===== src/rtl/alu_arbiter.sv =====
// alu_arbiter: two-requester round-robin front end sharing one registered ALU
// Ports:
//   clk, rst_n                 clock, async active-low reset
//   reqN_valid/reqN_ready      command handshake per requester (ready pulses in grant cycle)
//   reqN_a, reqN_b, reqN_op    operands and 4-bit opcode per requester
//   respN_valid/respN_ready    result handshake per requester
//   resp_out, resp_of/un/err/zero  shared registered result and flags
//   busy                       high whenever the FSM is not IDLE
module alu_arbiter #(
    parameter int SIZE = 8
) (
    input  logic            clk,
    input  logic            rst_n,
    input  logic            req0_valid,
    input  logic            req1_valid,
    output logic            req0_ready,
    output logic            req1_ready,
    input  logic [SIZE-1:0] req0_a,
    input  logic [SIZE-1:0] req0_b,
    input  logic [SIZE-1:0] req1_a,
    input  logic [SIZE-1:0] req1_b,
    input  logic [3:0]      req0_op,
    input  logic [3:0]      req1_op,
    output logic            resp0_valid,
    output logic            resp1_valid,
    input  logic            resp0_ready,
    input  logic            resp1_ready,
    output logic [SIZE-1:0] resp_out,
    output logic            resp_of,
    output logic            resp_un,
    output logic            resp_err,
    output logic            resp_zero,
    output logic            busy
);
    typedef enum logic [1:0] {IDLE, EXEC, RESP} state_t;
    state_t          state_q;
    logic            prio_q;
    logic            gnt_q;
    logic [SIZE-1:0] a_q;
    logic [SIZE-1:0] b_q;
    logic [3:0]      op_q;
    logic [SIZE-1:0] out_q;
    logic            of_q;
    logic            un_q;
    logic            err_q;
    logic            zero_q;
    logic            any_req;
    logic            gnt_d;
    logic [SIZE:0]   sum;
    logic [SIZE-1:0] alu_out;
    logic            alu_of;
    logic            alu_un;
    logic            alu_err;
    logic            alu_cmp;
    assign any_req = req0_valid | req1_valid;
    // prio_q names the requester that wins a tie
    assign gnt_d = (req0_valid && req1_valid) ? prio_q : req1_valid;
    // ready is combinational so the handshake completes in the IDLE grant cycle;
    // gating with rst_n keeps it low while reset is held
    assign req0_ready = rst_n && state_q == IDLE && any_req && !gnt_d;
    assign req1_ready = rst_n && state_q == IDLE && any_req && gnt_d;
    assign resp0_valid = state_q == RESP && !gnt_q;
    assign resp1_valid = state_q == RESP && gnt_q;
    assign busy = state_q != IDLE;
    assign resp_out = out_q;
    assign resp_of = of_q;
    assign resp_un = un_q;
    assign resp_err = err_q;
    assign resp_zero = zero_q;
    assign sum = {1'b0, a_q} + {1'b0, b_q};
    always_comb begin
        alu_out = '0;
        alu_of  = 1'b0;
        alu_un  = 1'b0;
        alu_err = 1'b0;
        alu_cmp = 1'b0;
        case (op_q)
            4'd0: begin
                alu_out = sum[SIZE-1:0];
                alu_of  = sum[SIZE];
            end
            4'd1: begin
                alu_out = a_q - b_q;
                alu_un  = a_q < b_q;
            end
            // logical shifts by SIZE or more already yield zero
            4'd2: alu_out = a_q << b_q;
            4'd3: alu_out = a_q >> b_q;
            4'd4: begin
                alu_out = SIZE'(a_q == b_q);
                alu_cmp = 1'b1;
            end
            4'd5: begin
                alu_out = SIZE'(a_q > b_q);
                alu_cmp = 1'b1;
            end
            4'd6: begin
                alu_out = SIZE'(a_q < b_q);
                alu_cmp = 1'b1;
            end
            default: alu_err = 1'b1;
        endcase
    end
    always_ff @(posedge clk or negedge rst_n) begin
        if (!rst_n) begin
            state_q <= IDLE;
            prio_q  <= 1'b0;
            gnt_q   <= 1'b0;
            a_q     <= '0;
            b_q     <= '0;
            op_q    <= '0;
            out_q   <= '0;
            of_q    <= 1'b0;
            un_q    <= 1'b0;
            err_q   <= 1'b0;
            zero_q  <= 1'b0;
        end else begin
            case (state_q)
                IDLE: if (any_req) begin
                    gnt_q   <= gnt_d;
                    prio_q  <= !gnt_d;
                    a_q     <= gnt_d ? req1_a : req0_a;
                    b_q     <= gnt_d ? req1_b : req0_b;
                    op_q    <= gnt_d ? req1_op : req0_op;
                    state_q <= EXEC;
                end
                EXEC: begin
                    out_q   <= alu_out;
                    of_q    <= alu_of;
                    un_q    <= alu_un;
                    err_q   <= alu_err;
                    zero_q  <= alu_cmp && alu_out == '0;
                    state_q <= RESP;
                end
                RESP: if (gnt_q ? resp1_ready : resp0_ready) state_q <= IDLE;
                default: state_q <= IDLE;
            endcase
        end
    end
endmodule


===== config.mk =====
export PLATFORM = ihp-sg13g2
export DESIGN_NAME = alu_arbiter
export DESIGN_NICKNAME = d
export VERILOG_FILES = /design/src/rtl/alu_arbiter.sv
export SDC_FILE = /design/constraint.sdc
export NUM_CORES = 1
export LEC_CHECK = 0
export ABC_AREA = 0
export ABC_CLOCK_PERIOD_IN_PS = 1700
export BUFFER_PORTS_ARGS = -buffer_cell sg13g2_buf_4
export CORE_UTILIZATION = 58
export CTS_CLUSTER_SIZE = 4
export DETAILED_ROUTE_END_ITERATION = 10
export GPL_ROUTABILITY_DRIVEN = 0
export GPL_TIMING_DRIVEN = 0
export PLACE_DENSITY = 0.92
export RECOVER_POWER = 100
export SLEW_MARGIN = 25
export SYNTH_ARGS = -nofsm -noshare
export SYNTH_HDL_FRONTEND = slang
export SYNTH_SLANG_ARGS = --single-unit
export TNS_END_PERCENT = 1

===== constraint.sdc =====
create_clock -name clk -period 1.7 [get_ports clk]
set_input_delay 0.085 -clock clk [delete_from_list [all_inputs] [get_ports clk]]
set_output_delay 0.085 -clock clk [all_outputs]
set_load 0.1 [all_outputs]

==> run_results.csv <==
group,metric,value,unit
run_status,outcome,"complete, no violations",
timing,worst_pin_slew,432,ps
routing,drtIter0Drc,440,
logic_synthesis,yosysTopAreaCellShare,31.3,%
global_route,grt_pass1_vias,3478,
floorplan,io_pins,63,
setup_path,cp_num_buf_inv,4,
clock_network,cts_tree,"built",
setup_path,crit_path_end_kind,"register",
routing,ant_nets,0,
timing,slew_violations,0,
logic_synthesis,yosysSeqAreaShare,31.3,%
timing,rsz0062_at_grt,"yes",
timing,drv_fanout,0,
routing,first_pass_iters,5,
cells_and_area,drive_gt1_share,16.2,%
setup_path,cp_slowest_stage_delay,200,ps
logic_synthesis,yosysWarnings,1,
cells_and_area,area_delta_synth_final,22.1,%
logic_synthesis,synth-seq-cells,36,
setup_path,worstReg2RegStart,"b_q[1]",
setup_path,cp.depth,11,
logic_synthesis,yosysUniqueCellTypes,34,
timing,timing.fmax,0.608,GHz
placed_design,portBuffers,62,
global_route,antenna_found_initial,0,
setup_path,r2r_end,"resp_out[6]",
routing,wl,14800,um
global_route,grt_pass1_wl,22700,um
logic_synthesis,synth.area.top_cells,"dfrbpq_1, o21ai_1, a22oi_1, a21oi_1, nor2_1",
setup_path,crit_family,"compound AO/OA/AOI/OAI gates",
floorplan,n_tap_cell,0,
global_route,globalRouteTotalUtil,11.3,%
logic_synthesis,yosys.area.top_type,"dfrbpq_1",
logic_synthesis,synth_area,5640,um2
timing,relSlewSlack,82.8,%
timing,finalSetupViolations,0,
cells_and_area,multi_input_area,3350,um2
clock_network,htreeDepth,3,
timing,setup_ws,54.6,ps
floorplan,rows,25,
cells_and_area,insertedDiodeCount,0,
global_route,overflow,0,
setup_path,cp-startpoint,"b_q[1]",
clock_network,cts-root-buf,"buf_4",
setup_path,start_kind,"register",
job,cap_violations,0,
setup_path,cpMaxStageDelayCell,"dfrbpq_1",
timing,fin_worst_skew,11.2,ps
routing,drc,0,
routing,vias_per_cell,6.89,
clock_network,clock_path_buffers,2,
setup_path,cp_cell_sequence,"buf_1 -> buf_1 -> a21oi_1 -> a221oi_1 -> o21ai_1 -> buf_4 -> o21ai_1 -> buf_2 -> xor2_1 -> a21oi_1 -> a22oi_1",
worst_hold_path,hp-start,"req0_b[7]",
cells_and_area,nFillCells,432,
setup_path,crit_fanout,8,
setup_path,worstSetupEndpoint,"resp_out[6]",
clock_network,hold_buffers,0,
floorplan,die-area,17900,um2
cells_and_area,nNetsFinal,582,
logic_synthesis,synth_area_per_cell,13.3,um2
routing,via_count,3709,
logic_synthesis,synth_top_flop_cell,"dfrbpq_1",
timing,fin_crit,1650,ps
setup_path,rrSetupSlack,50,ps
floorplan,die_w,134,um
floorplan,die_y,134,um
placed_design,hpwl,12000,um
timing,hold_viol,0,
global_route,grt_max_degree,9,
floorplan,start_util,60.9,%
cells_and_area,ff_latch_area,1760,um2
floorplan,coreArea,9250,um2
power,cellLeakagePower,194,nW
power,power.density,942,nW/um2
setup_path,setup.worst_path.class,"reg2reg",
clock_network,cts.sink_count,36,
worst_hold_path,hold_class,"in2reg",
routing,wire_per_inst,27.5,um
setup_path,rr_worst_depth,11,
logic_synthesis,synthCells,423,
clock_network,clkLatencyLatePin,230,ps
placed_design,detailedPlace.worstSlack,-13.9,ps
power,irDropWorstVdd,15.4,mV
timing,setup_tns,0,ps
setup_path,arrival,1740,ps
clock_network,cts_buffers,9,
logic_synthesis,synthesis.nets,469,
timing,finalCritPeriodShare,96.8,%
setup_path,worst_ep_required_time,1790,ps
clock_network,path_clk_slew,50,ps
[per-stage QoR]
stage | hold slack [ps] | util [%] | instance area [um2] | instances | power [W]
5_1_grt | 33.2 | 74.4 | 6880 | 538 | 0.00686
3_3_place_gp | 273 | 70.7 | 6540 | 485 | 0.00568
2_1_floorplan | 182 | - | 5640 | 423 | 0.00486
6_report | 44.5 | 74.4 | 6880 | 538 | 0.00648
3_5_place_dp | 279 | 73.3 | 6780 | 518 | 0.00600
4_1_cts | 37.9 | 75.0 | 6940 | 532 | 0.00643
[cell usage after synthesis, types with 8 or more instances]
cell type and number:
o21ai_1 55, dfrbpq_1 36, a21oi_1 31, inv_1 30, nor2_1 30, a22oi_1 29
nand2_1 24, buf_1 21, nand3_1 15, nor3_1 15, buf_2 14, nand2b_1 14
a221oi_1 11, mux2_1 11, and2_1 10, xor2_1 10, a21o_1 9, nor2b_1 9
xnor2_1 8
[layout by cell type (no fill, tap or decap)]
| cell type | count |
|---|---|
| xnor2_1 | 8 |
| mux2_1 | 11 |
| and2_1 | 10 |
| nand3b_1 | 4 |
| or3_1 | 3 |
| xor2_1 | 10 |
| buf_4 | 57 |
| a21o_1 | 9 |
| dfrbpq_1 | 36 |
| nand3_1 | 15 |
| nor2b_2 | 1 |
| mux4_1 | 3 |
| nand2_1 | 24 |
| buf_8 | 3 |
| a22oi_1 | 29 |
| a221oi_1 | 11 |
| or4_1 | 2 |
| nand2_2 | 1 |
| buf_2 | 18 |
| nand2b_1 | 14 |
| and3_1 | 2 |
| or2_1 | 2 |
| a21oi_1 | 31 |
| nor2b_1 | 9 |
| o21ai_1 | 55 |
| nor2_1 | 29 |
| nand4_1 | 7 |
| buf_1 | 72 |
| inv_1 | 34 |
| nor4_2 | 3 |
| nor4_1 | 2 |
| and4_1 | 4 |
| nor3_1 | 15 |
| nor2_2 | 4 |
[registers in the layout (all words and copies together), names as in the netlist]
register   count
resp_of        1
resp_un        1
prio_q         1
resp_err       1
resp_zero      1
gnt_q          1
resp_out       8
op_q           4
b_q            8
a_q            8
state_q        2
[timing repair]
item	in CTS	in global routing
gates resized for setup	0	5
setup endpoints to repair	2	7
setup buffers	1	6
pin swaps	1	5
hold endpoints to repair	0	0
[power by group]
part | total, W | internal, W | switching [W]
Clock | 0.000413 | 0.000201 | 0.000212
Combinational | 0.00421 | 0.00150 | 0.00272
Sequential | 0.00186 | 0.00170 | 0.000155
Total | 0.00648 | 0.00340 | 0.00308
[how the worst min path moves through the flow]
stage,to,cells past startpoint
floorplan,a_q[0],0
global placement,resp_out[3],2
detailed placement,resp_err,2
CTS,b_q[7],3
global route,b_q[0],3
finish,b_q[7],3
[tightest hold or removal path, stage by stage]
cell and delay, ps:
buf_4 60, a22oi_1 60, o21ai_1 40
[cell type report]
class | instances | share of cell area (%)
clock buffers | 9 | 1.90
clock inverters | 4 | 0.316
plain buffers | 39 | 5.27
multi-input cells | 318 | 48.7
flip-flops and latches | 36 | 25.6
inverters | 30 | 2.37
repair buffers | 102 | 15.8
[per-layer routing]
layer	vias up	routed length, um	track usage [%]
Metal5	-	80	0.143
Metal4	9	1480	0.316
Metal3	277	6400	17.2
Metal2	1659	6860	28.8
Metal1	1764	-	-
[kinds of logic (layout without fill, tap and decap cells)]
logic type / Yosys count / count (layout) / share of synthesized area (%)
mux: 14 / 14 / 5.57
xor+xnor: 18 / 18 / 4.63
flops: 36 / 36 / 31.3
simple gates: 151 / 151 / 24.9
buf+inv: 69 / 184 / 9.36
compound gates: 135 / 135 / 24.3
No activity file was read; power rests on OpenSTA's default activity.
